==> config.mk <==
export PLATFORM = ihp-sg13g2
export DESIGN_NAME = dso100fb_video_mix_layers
export DESIGN_NICKNAME = d
export VERILOG_FILES = /design/src/rtl/dso100fb_video_mix_pkg.sv /design/src/rtl/dso100fb_video_mix_stage.sv /design/src/rtl/dso100fb_video_mix_layers.sv
export SDC_FILE = /design/constraint.sdc
export NUM_CORES = 1
export LEC_CHECK = 0
export BUFFER_PORTS_ARGS = -buffer_cell sg13g2_buf_2
export CORE_UTILIZATION = 30
export CTS_BUF_LIST = sg13g2_buf_4 sg13g2_buf_8
export CTS_CLUSTER_DIAMETER = 80
export DETAILED_ROUTE_END_ITERATION = 8
export GPL_ROUTABILITY_DRIVEN = 1
export HOLD_SLACK_MARGIN = 0.12
export MAX_ROUTING_LAYER = Metal4
export SYNTH_ARGS = -nofsm -noshare
export SYNTH_HDL_FRONTEND = slang
export SYNTH_HIERARCHICAL = 1
export SYNTH_SLANG_ARGS = --single-unit
==> constraint.sdc <==
create_clock -name VIDCLK -period 4.56 [get_ports VIDCLK]
set_input_delay 0.456 -clock VIDCLK [delete_from_list [all_inputs] [get_ports VIDCLK]]
set_output_delay 0.456 -clock VIDCLK [all_outputs]
set_load 0.05 [all_outputs]
==> src/rtl/dso100fb_video_mix_pkg.sv <==
// Shared mixing-mode encoding for the layer compositor and its per-layer stages.
package dso100fb_video_mix_pkg;

    typedef logic [1:0] mix_mode_t;

    localparam mix_mode_t MIX_OFF = 2'd0;
    localparam mix_mode_t MIX_ADD = 2'd1;
    localparam mix_mode_t MIX_KEY = 2'd2;
    localparam mix_mode_t MIX_SUB = 2'd3;

endpackage

==> src/rtl/dso100fb_video_mix_stage.sv <==
// One registered overlay stage: applies a single layer to the running accumulator.
module dso100fb_video_mix_stage
    import dso100fb_video_mix_pkg::*;
#(
    parameter int CHANNELS = 4,
    parameter int CHAN_W   = 8
) (
    input  logic                         clk,
    input  logic                         rst,
    input  logic [1:0]                   mode,
    input  logic                         en,
    input  logic [CHANNELS*CHAN_W-1:0]   acc_in,
    input  logic [CHANNELS*CHAN_W-1:0]   layer,
    output logic [CHANNELS*CHAN_W-1:0]   acc_out
);

    logic [CHANNELS*CHAN_W-1:0] mixed;
    logic [CHAN_W:0]            sum;
    logic [CHAN_W-1:0]          a;
    logic [CHAN_W-1:0]          l;

    always_comb begin
        mixed = acc_in;
        sum   = '0;
        a     = '0;
        l     = '0;
        if (en) begin
            case (mode)
                MIX_ADD: begin
                    for (int c = 0; c < CHANNELS; c++) begin
                        a   = acc_in[c*CHAN_W +: CHAN_W];
                        l   = layer[c*CHAN_W +: CHAN_W];
                        sum = {1'b0, a} + {1'b0, l};
                        mixed[c*CHAN_W +: CHAN_W] = sum[CHAN_W] ? {CHAN_W{1'b1}} : sum[CHAN_W-1:0];
                    end
                end
                // Transparency is a whole-pixel decision: any nonzero channel makes the pixel opaque.
                MIX_KEY: begin
                    if (layer != '0) mixed = layer;
                end
                MIX_SUB: begin
                    for (int c = 0; c < CHANNELS; c++) begin
                        a = acc_in[c*CHAN_W +: CHAN_W];
                        l = layer[c*CHAN_W +: CHAN_W];
                        mixed[c*CHAN_W +: CHAN_W] = (a > l) ? a - l : '0;
                    end
                end
                default: mixed = acc_in;
            endcase
        end
    end

    always_ff @(posedge clk) begin
        if (rst) acc_out <= '0;
        else     acc_out <= mixed;
    end

endmodule

==> src/rtl/dso100fb_video_mix_layers.sv <==
// N-layer pixel compositor: base capture, per-overlay stages, timing delay match,
// VSYNC-shadowed modes and a saturating base-layer underrun counter.
module dso100fb_video_mix_layers
    import dso100fb_video_mix_pkg::*;
#(
    parameter int LAYERS   = 2,
    parameter int CHANNELS = 4,
    parameter int CHAN_W   = 8,
    parameter int CNT_W    = 16
) (
    input  logic                                VIDCLK,
    input  logic                                RST,
    input  logic [LAYERS-1:0]                   LAYER_FETCH,
    input  logic [LAYERS-1:0]                   LAYER_EMPTY,
    input  logic [LAYERS*CHANNELS*CHAN_W-1:0]   LAYER_DATA,
    input  logic [2*(LAYERS-1)-1:0]             LAYER_MODE,
    input  logic                                DE,
    input  logic                                HSYNC,
    input  logic                                VSYNC,
    input  logic                                UNDERRUN_CLR,
    output logic [CHANNELS*CHAN_W-1:0]          VID_DATA,
    output logic                                VID_DE,
    output logic                                VID_HSYNC,
    output logic                                VID_VSYNC,
    output logic [CNT_W-1:0]                    UNDERRUN_COUNT
);

    localparam int PW = CHANNELS * CHAN_W;
    localparam int MW = 2 * (LAYERS - 1);

    logic [LAYERS:0]      de_sr;
    logic [LAYERS:0]      hs_sr;
    logic [LAYERS:0]      vs_sr;
    logic                 base_vld;
    logic [PW-1:0]        base_q;
    logic [LAYERS*PW-1:0] acc;
    logic [MW-1:0]        mode_act;
    logic [CNT_W-1:0]     underrun_cnt;
    logic                 vsync_rise;

    // vs_sr[0] is the VSYNC sampled on the previous edge.
    assign vsync_rise = VSYNC & ~vs_sr[0];

    always_ff @(posedge VIDCLK) begin
        if (RST) begin
            de_sr        <= '0;
            hs_sr        <= '0;
            vs_sr        <= '0;
            base_vld     <= 1'b0;
            base_q       <= '0;
            mode_act     <= {(LAYERS-1){MIX_OFF}};
            underrun_cnt <= '0;
        end else begin
            de_sr    <= {de_sr[LAYERS-1:0], DE};
            hs_sr    <= {hs_sr[LAYERS-1:0], HSYNC};
            vs_sr    <= {vs_sr[LAYERS-1:0], VSYNC};
            base_vld <= LAYER_FETCH[0] & ~LAYER_EMPTY[0] & DE;
            base_q   <= base_vld ? LAYER_DATA[PW-1:0] : '0;
            if (vsync_rise) mode_act <= LAYER_MODE;
            if (UNDERRUN_CLR)
                underrun_cnt <= '0;
            else if (DE && LAYER_FETCH[0] && LAYER_EMPTY[0] && underrun_cnt != {CNT_W{1'b1}})
                underrun_cnt <= underrun_cnt + CNT_W'(1);
        end
    end

    assign acc[PW-1:0] = base_q;

    for (genvar k = 1; k < LAYERS; k++) begin : g_layer
        logic [k:0]    vld_sr;
        logic [PW-1:0] data_sr [k];

        always_ff @(posedge VIDCLK) begin
            if (RST) vld_sr <= '0;
            else     vld_sr <= {vld_sr[k-1:0], LAYER_FETCH[k] & ~LAYER_EMPTY[k] & DE};
        end

        // Data carries no reset: it only reaches the output when its valid bit is set.
        always_ff @(posedge VIDCLK) begin
            data_sr[0] <= LAYER_DATA[k*PW +: PW];
            for (int i = 1; i < k; i++) data_sr[i] <= data_sr[i-1];
        end

        dso100fb_video_mix_stage #(
            .CHANNELS(CHANNELS),
            .CHAN_W  (CHAN_W)
        ) u_stage (
            .clk    (VIDCLK),
            .rst    (RST),
            .mode   (mode_act[(k-1)*2 +: 2]),
            .en     (vld_sr[k]),
            .acc_in (acc[(k-1)*PW +: PW]),
            .layer  (data_sr[k-1]),
            .acc_out(acc[k*PW +: PW])
        );
    end

    assign VID_DATA       = acc[(LAYERS-1)*PW +: PW];
    assign VID_DE         = de_sr[LAYERS];
    assign VID_HSYNC      = hs_sr[LAYERS];
    assign VID_VSYNC      = vs_sr[LAYERS];
    assign UNDERRUN_COUNT = underrun_cnt;

endmodule
; ---- Word-level counts from Yosys, hierarchy flattened
; Memories as Yosys holds them, arrays and structs flattened.
; Cells that the tools add are included.
[classes]
n_addsub = 9
multipliers = 0
div_mod_pow = 0
n_lt_le_gt_ge = 4
n_eq_ne = 4
shift = 0
muxes = 11
n_bitwise = 9
reduce_logical = 6
[ops]
columns = op, count
row1 = $pmux W32 S3, 1
row2 = $mux W32, 2
row3 = $mux W8, 8
row4 = $add A8 B8 Y9, 4
row5 = $gt A8 B8 Y1, 4
row6 = $reduce_bool A32 Y1, 1
row7 = $sub A8 B8 Y8, 4
row8 = $add A16 B1 Y16 const B, 1
row9 = $ne A16 B16 Y1 const B, 1
row10 = $and A1 B1 Y1, 5
row11 = $eq A2 B2 Y1 const B, 2
row12 = $not A1 Y1, 4
row13 = $reduce_or A2 Y1, 2
row14 = $logic_and A1 B1 Y1, 3
row15 = $eq A2 B1 Y1 const B, 1
[word_totals]
register_bits = 94
latch_bits = 0
ramBits = 32
romBits = 0
output_inout_bits = 51
wordCells = 53
n_memories = 1
[mem_list]
columns = name, depth, width, read_ports, rd_ports_with_merged_regs, wr, line
row1 = g_layer[1].data_sr, 1, 32, 1, 0, 1, dso100fb_video_mix_layers.sv:71  ; logic [PW-1:0] data_sr [k];

; ---- Longest topological paths before layout
; Gate-level depths: netlist (run 1).
[depth]
ltp_word = 4
depth_mapped = 12
ltp_nobuf = 9

; ---- Cells and area by module
; Netlist (run 1), hierarchy kept.
[by_module_without_submodules]
columns = mod, n_inst, cells_per_inst, area_per_inst_um2
row1 = dso100fb_video_mix_stage, 1, 806, 9167.3
row2 = dso100fb_video_mix_layers, 1, 241, 6012.9

; ---- Worst setup path after synthesis (run 1)
; No wires, ideal clock.
[synth_timing]
path_kind = flip-flop to flip-flop
start = register base_q[0]
end = register g_layer[1].u_stage.acc_out[3]
arrival_time_ns = 1.515
t_required_ns = 4.434
path_slack_ns = 2.919
stages_incl_launch_ff = 13
period_less_slack_ns = 1.641
path_cell_list = dfrbpq_1 > buf_8 > nand2b_2 > buf_8 > a221oi_1 > nor4_2 > nor4_1 > nor4_2 > o21ai_1 > buf_4 > nor2_2 > nor4_2 > o21ai_1
[synth_between]
elab_chain_cells = 4
elab_cells_between_ends = 7
[synth_lines]
columns = element, line
row1 = from (decl), dso100fb_video_mix_layers.sv:35  ; logic [PW-1:0] base_q;
row2 = from (signal assigned), dso100fb_video_mix_layers.sv:58  ; base_q <= base_vld ? LAYER_DATA[PW-1:0] : '0;
row3 = $sub A8 B8 Y8 (tied with other cells), dso100fb_video_mix_stage.sv:45  ; mixed[c*CHAN_W +: CHAN_W] = (a > l) ? a - l : '0;
row4 = $mux W8 (on tied branches), "dso100fb_video_mix_stage.sv:45, dso100fb_video_mix_stage.sv:34"
row5 = $pmux W32 S3 *, dso100fb_video_mix_stage.sv:28  ; case (mode)
row6 = $mux W32 *, dso100fb_video_mix_stage.sv:27  ; if (en) begin
row7 = to (signal assigned), dso100fb_video_mix_stage.sv:55  ; else acc_out <= mixed;
row8 = to (decl), dso100fb_video_mix_stage.sv:14  ; output logic [CHANNELS*CHAN_W-1:0] acc_out
; Every way passes the cells marked *; elsewhere a longest branch is shown, timed or not.
; A chain may end at the register's enable or synchronous reset.

==> results of run 1 <==
-- critical path: cells and delay by family (launching register included) --
family                 cells  cell delay [ps]
AOI/OAI and AO/OA          5             1000
buffers and inverters      2              300
DFF                        1              250
and+or+nand+nor            2              540
-- stage by stage --
step           cell area (um^2)  util [%]
2_1_floorplan             16100         -
6_report                  17900      35.7
3_5_place_dp              16700      33.3
4_1_cts                   17900      35.7
5_1_grt                   17900      35.7
3_3_place_gp              16700      33.3
-- state kept, by name (all words and copies together) (netlist names) --
name / flops
g_layer.data_sr: 32
UNDERRUN_COUNT: 16
vs_sr: 3
base_q: 32
de_sr: 3
hs_sr: 3
g_layer.u_stage/acc_out: 32
mode_act: 2
base_vld: 1
g_layer.vld_sr: 2
-- worst paths after layout --
path	start	slack (ps)	to	cells past startpoint
max	g_layer[1].data_sr[0][4]	2350	g_layer[1].u_stage/acc_out[16]	9
min	LAYER_DATA[39]	240	g_layer[1].data_sr[0][7]	1
max reg2reg	g_layer[1].data_sr[0][4]	2350	g_layer[1].u_stage/acc_out[16]	9
min reg2reg	de_sr[1]	260	de_sr[2]	1
-- cell usage in the layout (no fill, tap or decap) --
cell      netlist  layout
nor4_2          6       6
buf_8           6      49
buf_2          34     126
o21ai_1        94      94
nor2b_1        28      28
a21oi_2         1       1
tiehi           2     126
nor2b_2         2       2
a21o_1         22      22
nor2_2          1       1
nand3_1        37      37
nor2_1         64      64
nand2b_1       29      29
nor4_1         19      19
nand4_1        14      14
inv_1          51      53
nand2_2         1       1
or3_1           3       3
and4_1         12      12
dfrbpq_1      126     126
or2_1          14      14
mux2_1          1       1
nand2_1        74      74
a21oi_1        77      77
and2_1         59      59
xnor2_1        49      49
nand3b_1        7       7
a22oi_1        25      25
nand2b_2        1       1
a221oi_1       47      47
nor3_1         35      35
and3_1         17      17
xor2_1         19      19
buf_1          63      58
or4_1           4       4
-- synth_stat cells, types with 19 or more instances --
| master | number |
|---|---|
| a21o_1 | 22 |
| a21oi_1 | 77 |
| a221oi_1 | 47 |
| a22oi_1 | 25 |
| and2_1 | 59 |
| buf_1 | 63 |
| buf_2 | 34 |
| dfrbpq_1 | 126 |
| inv_1 | 51 |
| nand2_1 | 74 |
| nand2b_1 | 29 |
| nand3_1 | 37 |
| nor2_1 | 64 |
| nor2b_1 | 28 |
| nor3_1 | 35 |
| nor4_1 | 19 |
| o21ai_1 | 94 |
| xnor2_1 | 49 |
| xor2_1 | 19 |
-- layer usage --
layer	wire, um	share of wire [%]	vias to the layer above	global-route usage [%]
Metal5	0	0	-	-
Metal4	1480	4.2	0	0.0318
Metal3	16700	47	288	11.6
Metal2	17500	49	3581	16.3
Metal1	-	-	4119	-
-- layout make-up --
class                      instances  area [um^2]
clock buffer                      49         1160
timing repair buffer             184         1560
clock inverter                     2         10.9
multi-input combinational        762         7770
fill                            3280        32200
tie                              126          914
sequential                       126         6170
inverter                          51          278
-- power by group through the flow --
stage          Sequential (uW)  Clock, uW  Combinational, uW
3_5_place_dp              1540          0                170
6_report                  1530       1160                174
5_1_grt                   1530       1240                192
3_3_place_gp              1540          0                168
4_1_cts                   1530       1180                171
2_1_floorplan             1530          0                130
-- cells by family (layout without fill, tap and decap cells) --
logic type	Yosys count	after routing	synth area share, %
buf+inv	157	286	8.09
other cells	2	126	0.0956
flops	126	126	40.7
compound gates	266	266	18.4
simple gates	427	427	26.1
xor+xnor	68	68	6.50
mux	1	1	0.120
==> flow_metrics.py, run 1 <==
metrics = {
    "timing": {
        "post-route-period-util_pct": 48.5,
        "hold_ws_ps": 241,
        "drv_slew": 0,
        "timing_hold_violations_final": 0,
        "relSlewSlack_pct": 81.4,
        "grt_setup_unrepaired": "false",
        "fin_ws_ps": 2350,
        "fin_crit_ps": 2210,
        "fin_skew_ps": 7.43,
        "worstMarginPinSlew_ps": 466,
        "setup_tns_ps": 0,
        "fmax_mhz": 452,
        "fanout_violations": 1,
        "finalSetupViolations": 0,
    },
    "logic_synthesis": {
        "yosys.area.top_type": "dfrbpq_1",
        "yosys_warnings": 4,
        "ys.flop_type": "dfrbpq_1",
        "synth_cells": 1047,
        "yosys.area.top_type_share_pct": 40.7,
        "yosysUniqueCellTypes": 36,
        "ys_ff_latch": 126,
        "ys_top_cells_by_area": "dfrbpq_1, o21ai_1, xnor2_1, a21oi_1, a221oi_1",
        "syn_avg_cell_area_um2": 14.5,
        "seq_area_frac_synth_pct": 40.7,
        "syn_area_um2": 15200,
    },
    "drt": {
        "drt-wirelength-per-cell_um": 27.4,
        "drtPass1Iterations": 5,
        "drt_wl_total_um": 35700,
        "drc_errors": 0,
        "drt_iter0_markers": 498,
        "routed_via_density": 6.14,
        "antenna_left": 0,
        "via_count": 7988,
    },
    "final_layout": {
        "fin_cells": 1300,
        "num_antenna_cells": 0,
        "syn_to_final_growth_pct": 17.7,
        "nets": 1376,
        "final_layout_size_suffix_gt1_share_pct": 14.4,
    },
    "floorplan": {
        "row_count": 59,
        "dieArea_um2": 67600,
        "die_w_um": 260,
        "fp.dieH_um": 260,
        "coreArea_um2": 50100,
        "ioPinCount": 127,
        "initial_utilization_pct": 30.3,
        "nWellTaps": 0,
    },
    "global_routing": {
        "grt_pass1_vias": 7869,
        "grt_max_degree": 17,
        "track_usage_pct": 9.50,
        "antenna_found_initial": 0,
        "grt_pass1_wl_um": 54000,
        "overflow": 0,
    },
    "clock_network": {
        "cts.sinks": 126,
        "postCtsSetupRepairBufs": 0,
        "cts_root_buffer": "buf_8",
        "cts_max_path_buffers": 3,
        "postCtsHoldBufs": 0,
        "cts_tree": "built",
        "cts.clk_slew.worst_paths_ps": 20,
        "clock_latency_ps": 300,
        "ctsHtreeMaxLevel": 5,
        "cts_buffers": 49,
        "ctsResizeCount": 0,
    },
    "pwr": {
        "finalPower_uw": 2870,
        "p_sw_uw": 497,
        "powerDensity_nw_per_um2": 160,
        "switching_share_pct": 17.3,
        "p_int_uw": 2370,
        "clockPowerShare_pct": 40.5,
        "leakage_uw": 2.09,
        "vdd_drop_max_uv": 3280,
        "power_frac_seq_pct": 53.5,
        "comb_power_share_pct": 6.1,
    },
    "worst_setup_path": {
        "slowest_stage": "nor4_1",
        "cp_common_cell": "a221oi_1",
        "worstSetupStartpointType": "flop",
        "max_stage_delay_ps": 310,
        "crit_chain": "nor4_1 > nand4_1 > o21ai_1 > a21o_1 > buf_1 > a221oi_1 > a221oi_1 > inv_1 > a221oi_1",
        "worstSetupPathType": "reg2reg",
        "arrival_ps": 2370,
        "endpoint_kind": "flop",
        "cp_max_fo": 8,
        "cp.required_ps": 4720,
    },
    "placement": {
        "place_hpwl_um": 28300,
        "port_buffers": 126,
        "dp_cells": 1249,
        "dpl_worst_slack_ps": 2380,
        "gp_congestion": 0.653,
    },
    "flow_run": {
        "cap_violations": 0,
    },
    "worst_hold_path": {
        "worstHoldPathType": "in2reg",
    },
    "outcome": {
        "status": "complete, but fails checks",
        "violations": "fanout limit",
    },
}
(Power assumes the default switching activity.)
==> inputs of run 2 (changes only) <==
==> constraint.sdc (replaced) <==
create_clock -name VIDCLK -period 2.3 [get_ports VIDCLK]
set_input_delay 0.23 -clock VIDCLK [delete_from_list [all_inputs] [get_ports VIDCLK]]
set_output_delay 0.23 -clock VIDCLK [all_outputs]
set_load 0.05 [all_outputs]
==> flow_metrics.py, run 2 (synthesized netlist as in run 1, its figures left out) <==
metrics = {
    "outcome": {
        "status": "complete, but fails checks",
        "violations": "fanout limit",
    },
    "pwr": {
        "powerDensity_nw_per_um2": 303,
        "vdd_drop_max_uv": 4610,
        "leakage_uw": 2.03,
    },
    "worst_setup_path": {
        "rrSetupSlack_ps": 260,
        "endpoint_kind": "flop",
        "arrival_ps": 2220,
        "worstSetupStartpointType": "flop",
        "rr_endpoint": "g_layer[1].u_stage/acc_out[3]",
        "reg2reg_depth": 10,
        "cp_common_cell": "nor4_2",
        "cp_max_fo": 8,
        "slowest_stage": "a221oi_1",
        "max_stage_delay_ps": 300,
        "cp.required_ps": 2480,
        "crit_chain": "nand2b_2 > a221oi_1 > nor4_2 > nor4_1 > nor4_2 > o21ai_1 > buf_1 > nor2_2 > nor4_2 > o21ai_1",
        "worstSetupPathType": "reg2reg",
        "reg2reg_from": "base_q[0]",
    },
    "drt": {
        "antenna_left": 0,
        "metal2_length_um": 18200,
        "routed-wl-metal3_um": 16600,
        "drt_wl_total_um": 36500,
        "drc_errors": 0,
        "top_layer": "Metal4",
        "drtPass1Iterations": 5,
        "drt-wirelength-per-cell_um": 26.4,
        "metal4_wirelength_um": 1680,
        "via_count": 8343,
        "routed_via_density": 6.04,
        "drt_iter0_markers": 527,
    },
    "timing": {
        "hold_ws_ps": 201,
        "finalSetupViolations": 0,
        "timing_hold_violations_final": 0,
        "worstMarginPinSlew_ps": 426,
        "fin_skew_ps": 7.29,
        "post-route-period-util_pct": 88.6,
        "fin_crit_ps": 2040,
        "drv_slew": 0,
        "fanout_violations": 1,
        "relSlewSlack_pct": 83.0,
        "setup_tns_ps": 0,
        "fmax_mhz": 491,
        "grt_setup_unrepaired": "false",
    },
    "final_layout": {
        "fillers": 3225,
        "reg_top3": "base_q x32, g_layer.data_sr x32, g_layer.u_stage/acc_out x32",
        "syn_to_final_growth_pct": 26.0,
        "final_layout_size_suffix_gt1_share_pct": 13.8,
        "fin_cells": 1381,
        "multi_input_area_um2": 7770,
        "seq_area_um2": 6170,
        "nets": 1457,
        "layout_commonest_cell": "buf_2",
        "final_cell_mix": "buf_2, dfrbpq_1, tiehi",
        "num_antenna_cells": 0,
    },
    "placement": {
        "dp_cells": 1256,
        "place_hpwl_um": 28600,
        "port_buffers": 126,
        "gp_congestion": 0.652,
    },
    "worst_hold_path": {
        "holdCritStartpoint": "UNDERRUN_CLR",
        "whs_path_depth": 3,
        "whs_endpoint": "UNDERRUN_COUNT[7]",
        "worstHoldPathType": "in2reg",
    },
    "global_routing": {
        "antenna_found_initial": 0,
        "grt_pass1_vias": 8370,
        "grt_max_degree": 17,
        "grt_pass1_wl_um": 56500,
        "track_usage_pct": 9.83,
        "overflow": 0,
    },
    "floorplan": {
        "ioPinCount": 127,
        "dieArea_um2": 67600,
        "fp.dieH_um": 260,
        "initial_utilization_pct": 30.3,
        "coreArea_um2": 50100,
        "row_count": 59,
        "die_w_um": 260,
        "nWellTaps": 0,
    },
    "clock_network": {
        "cts_tree": "built",
        "postCtsSetupRepairBufs": 0,
        "clock_latency_ps": 310,
        "cts_buffers": 49,
        "ctsHtreeMaxLevel": 5,
        "cts.sinks": 126,
        "postCtsHoldBufs": 74,
        "cts_root_buffer": "buf_8",
        "cts.clk_slew.worst_paths_ps": 30,
        "ctsResizeCount": 0,
        "cts_max_path_buffers": 3,
    },
    "flow_run": {
        "cap_violations": 0,
    },
}
-- run 2: cell count changes in the layout (fill, tap and decap cells not counted) --
cell / delta
buf_1: +3
buf_2: +3
buf_4: +1
dlygate4sd3_1: +74
-- run 2: per-layer routing --
metal   vias up  global-route usage [%]
Metal1     4279                       -
Metal2     3765                    17.2
Metal3      299                    11.6
Metal4        0                   0.114
Metal5        -                       -
-- run 2: per-stage QoR --
step / cell area (um^2) / worst slack [ps] / power, uW / util (%)
detailed placement: 16800 / 264 / 3400 / 33.4
floorplan: 16100 / 659 / 3290 / -
global route: 19100 / 98.8 / 5980 / 38.2
CTS: 19100 / 238 / 5820 / 38.2
finish: 19100 / 263 / 5790 / 38.2
global placement: 16800 / 291 / 3400 / 33.4
-- run 2: where the power goes --
| group | internal (uW) | switching (uW) |
|---|---|---|
| clock | 1560 | 768 |
| sequential | 3000 | 41.9 |
| combinational | 203 | 219 |
-- run 2: worst max-delay path by stage --
stage                             start                        endpoint  slack, ps  depth (start not counted)
6_report                      base_q[0]   g_layer[1].u_stage/acc_out[3]        260                         10
5_1_grt                       base_q[0]   g_layer[1].u_stage/acc_out[6]        100                         10
4_1_cts        g_layer[1].data_sr[0][4]  g_layer[1].u_stage/acc_out[16]        240                          9
3_5_place_dp   g_layer[1].data_sr[0][4]  g_layer[1].u_stage/acc_out[16]        260                          9
3_3_place_gp   g_layer[1].data_sr[0][4]  g_layer[1].u_stage/acc_out[16]        290                          9
2_1_floorplan                 base_q[0]   g_layer[1].u_stage/acc_out[3]        660                         12
-- run 2: cell type report --
class / instances / area share (%)
clock buffer: 49 / 6.04
clock inverter: 2 / 0.0569
inverter: 51 / 1.45
multi-input combinational: 762 / 40.6
sequential: 126 / 32.3
tie: 126 / 4.78
timing repair buffer: 265 / 14.8
-- run 2: critical path: cells and delay by family (launching register included) --
kind,cells,cell delay (ps)
DFF,1,230
buffers and inverters,1,210
AOI/OAI and AO/OA,3,520
and+or+nand+nor,6,940
==> inputs of run 3 (changes only) <==
--- a/config.mk
+++ b/config.mk
@@ -6,13 +6,14 @@
 export NUM_CORES = 1
 export LEC_CHECK = 0
 export BUFFER_PORTS_ARGS = -buffer_cell sg13g2_buf_2
-export CORE_UTILIZATION = 30
+export CORE_UTILIZATION = 47
 export CTS_BUF_LIST = sg13g2_buf_4 sg13g2_buf_8
 export CTS_CLUSTER_DIAMETER = 80
 export DETAILED_ROUTE_END_ITERATION = 8
 export GPL_ROUTABILITY_DRIVEN = 1
 export HOLD_SLACK_MARGIN = 0.12
 export MAX_ROUTING_LAYER = Metal4
+export PLACE_DENSITY = 0.68
 export SYNTH_ARGS = -nofsm -noshare
 export SYNTH_HDL_FRONTEND = slang
 export SYNTH_HIERARCHICAL = 1
==> flow_metrics.py, run 3 (synthesized netlist as in run 1, its figures left out) <==
metrics = {
    "outcome": {
        "status": "complete, but fails checks",
        "violations": "fanout limit",
    },
    "floorplan": {
        "coreArea_um2": 31800,
        "nWellTaps": 0,
        "fp.dieH_um": 215,
        "initial_utilization_pct": 47.7,
        "dieArea_um2": 46100,
        "die_w_um": 215,
        "ioPinCount": 127,
        "row_count": 47,
    },
    "drt": {
        "metal2_length_um": 17200,
        "drt_iter0_markers": 609,
        "drt-wirelength-per-cell_um": 24.8,
        "routed_via_density": 6.09,
        "drc_errors": 0,
        "drtPass1Iterations": 5,
        "drt_wl_total_um": 34300,
        "routed-wl-metal3_um": 15100,
        "antenna_left": 0,
        "via_count": 8403,
        "metal4_wirelength_um": 1880,
    },
    "clock_network": {
        "cts_tree": "built",
        "cts.clk_slew.worst_paths_ps": 30,
        "postCtsHoldBufs": 73,
        "ctsResizeCount": 0,
        "ctsHtreeMaxLevel": 5,
        "cts.sinks": 126,
        "cts_buffers": 49,
        "cts_root_buffer": "buf_8",
        "cts_max_path_buffers": 3,
        "postCtsSetupRepairBufs": 0,
        "clock_latency_ps": 300,
    },
    "final_layout": {
        "layout_commonest_cell": "buf_2",
        "final_cell_mix": "buf_2, dfrbpq_1, tiehi",
        "num_antenna_cells": 0,
        "fillers": 1728,
        "nets": 1456,
        "utilization_pct": 60.1,
        "final_layout_size_suffix_gt1_share_pct": 13.8,
        "finalInstanceArea_um2": 19100,
        "syn_to_final_growth_pct": 25.9,
        "reg_top3": "base_q x32, g_layer.data_sr x32, g_layer.u_stage/acc_out x32",
    },
    "timing": {
        "setup_tns_ps": 0,
        "fin_crit_ps": 2090,
        "grt_setup_unrepaired": "false",
        "post-route-period-util_pct": 91.1,
        "finalSetupViolations": 0,
        "fmax_mhz": 477,
        "relSlewSlack_pct": 77.3,
        "fin_skew_ps": 6.71,
        "fanout_violations": 1,
        "worstMarginPinSlew_ps": 569,
        "drv_slew": 0,
        "fin_ws_ps": 205,
        "timing_hold_violations_final": 0,
    },
    "worst_setup_path": {
        "cp_max_fo": 8,
        "slowest_stage": "a221oi_1",
        "crit_chain": "nand2b_2 > a221oi_1 > nor4_2 > nor4_1 > nor4_2 > o21ai_1 > buf_1 > nor2_2 > nor4_2 > o21ai_1",
        "max_stage_delay_ps": 300,
        "reg2reg_from": "base_q[0]",
        "worstSetupPathType": "reg2reg",
        "crit_buf_inv": 1,
        "arrival_ps": 2270,
        "cp.required_ps": 2470,
        "worstSetupStartpointType": "flop",
        "startpoint": "base_q[0]",
        "endpoint_kind": "flop",
        "cp_common_cell": "nor4_2",
        "critPathTopFamily": "simple AND/OR/NAND/NOR gates",
    },
    "worst_hold_path": {
        "holdCritStartpoint": "UNDERRUN_CLR",
        "worstHoldPathType": "in2reg",
    },
    "flow_run": {
        "cap_violations": 0,
    },
    "placement": {
        "port_buffers": 126,
        "place_area_um2": 16800,
        "dpl_worst_slack_ps": 276,
        "place_hpwl_um": 26200,
        "gp_congestion": 0.688,
    },
    "pwr": {
        "leakage_uw": 0.904,
        "powerDensity_nw_per_um2": 301,
        "vdd_drop_max_uv": 8390,
    },
    "global_routing": {
        "grt_max_degree": 17,
        "track_usage_pct": 13.8,
        "antenna_found_initial": 0,
        "grt_pass1_vias": 8372,
        "grt_pass1_wl_um": 53900,
        "overflow": 0,
    },
}
run 3: cell type report:
class / count / area (um^2) / share of cell area [%]
inverter: 51 / 278 / 1.45
sequential: 126 / 6170 / 32.3
clock inverter: 2 / 10.9 / 0.0570
clock buffer: 49 / 1160 / 6.05
multi-input combinational: 762 / 7770 / 40.6
timing repair buffer: 264 / 2820 / 14.7
tie: 126 / 914 / 4.78
run 3: through the flow:
stage	power, uW	hold slack (ps)	instances
6_report	5740	174	1380
5_1_grt	5940	151	1380
4_1_cts	5770	153	1380
3_5_place_dp	3400	249	1256
3_3_place_gp	3400	248	1256
2_1_floorplan	3290	246	1171
run 3: worst paths after layout:
| check | to | slack [ps] | cells after the start |
|---|---|---|---|
| min reg2reg | hs_sr[2] | 250 | 1 |
| max reg2reg | g_layer[1].u_stage/acc_out[3] | 210 | 10 |
| max | g_layer[1].u_stage/acc_out[3] | 210 | 10 |
| min | UNDERRUN_COUNT[7] | 170 | 3 |
run 3: per-layer routing:
layer	up-vias	GRT usage [%]	share of wire, %
Metal1	4287	-	-
Metal3	295	15.8	44
Metal5	-	-	0
Metal4	0	0.201	5.5
Metal2	3821	24.9	50
run 3: worst register-to-register path, delay by kind of cell (launching register included):
family	cells	stage delay [ps]
DFF	1	230
and+or+nand+nor	6	890
buffers and inverters	1	200
AOI/OAI and AO/OA	3	630
run 3: report_power, final:
group	switching [uW]	total (uW)	internal, uW
Combinational	217	420	203
Sequential	41.3	3040	3000
Clock	726	2280	1560
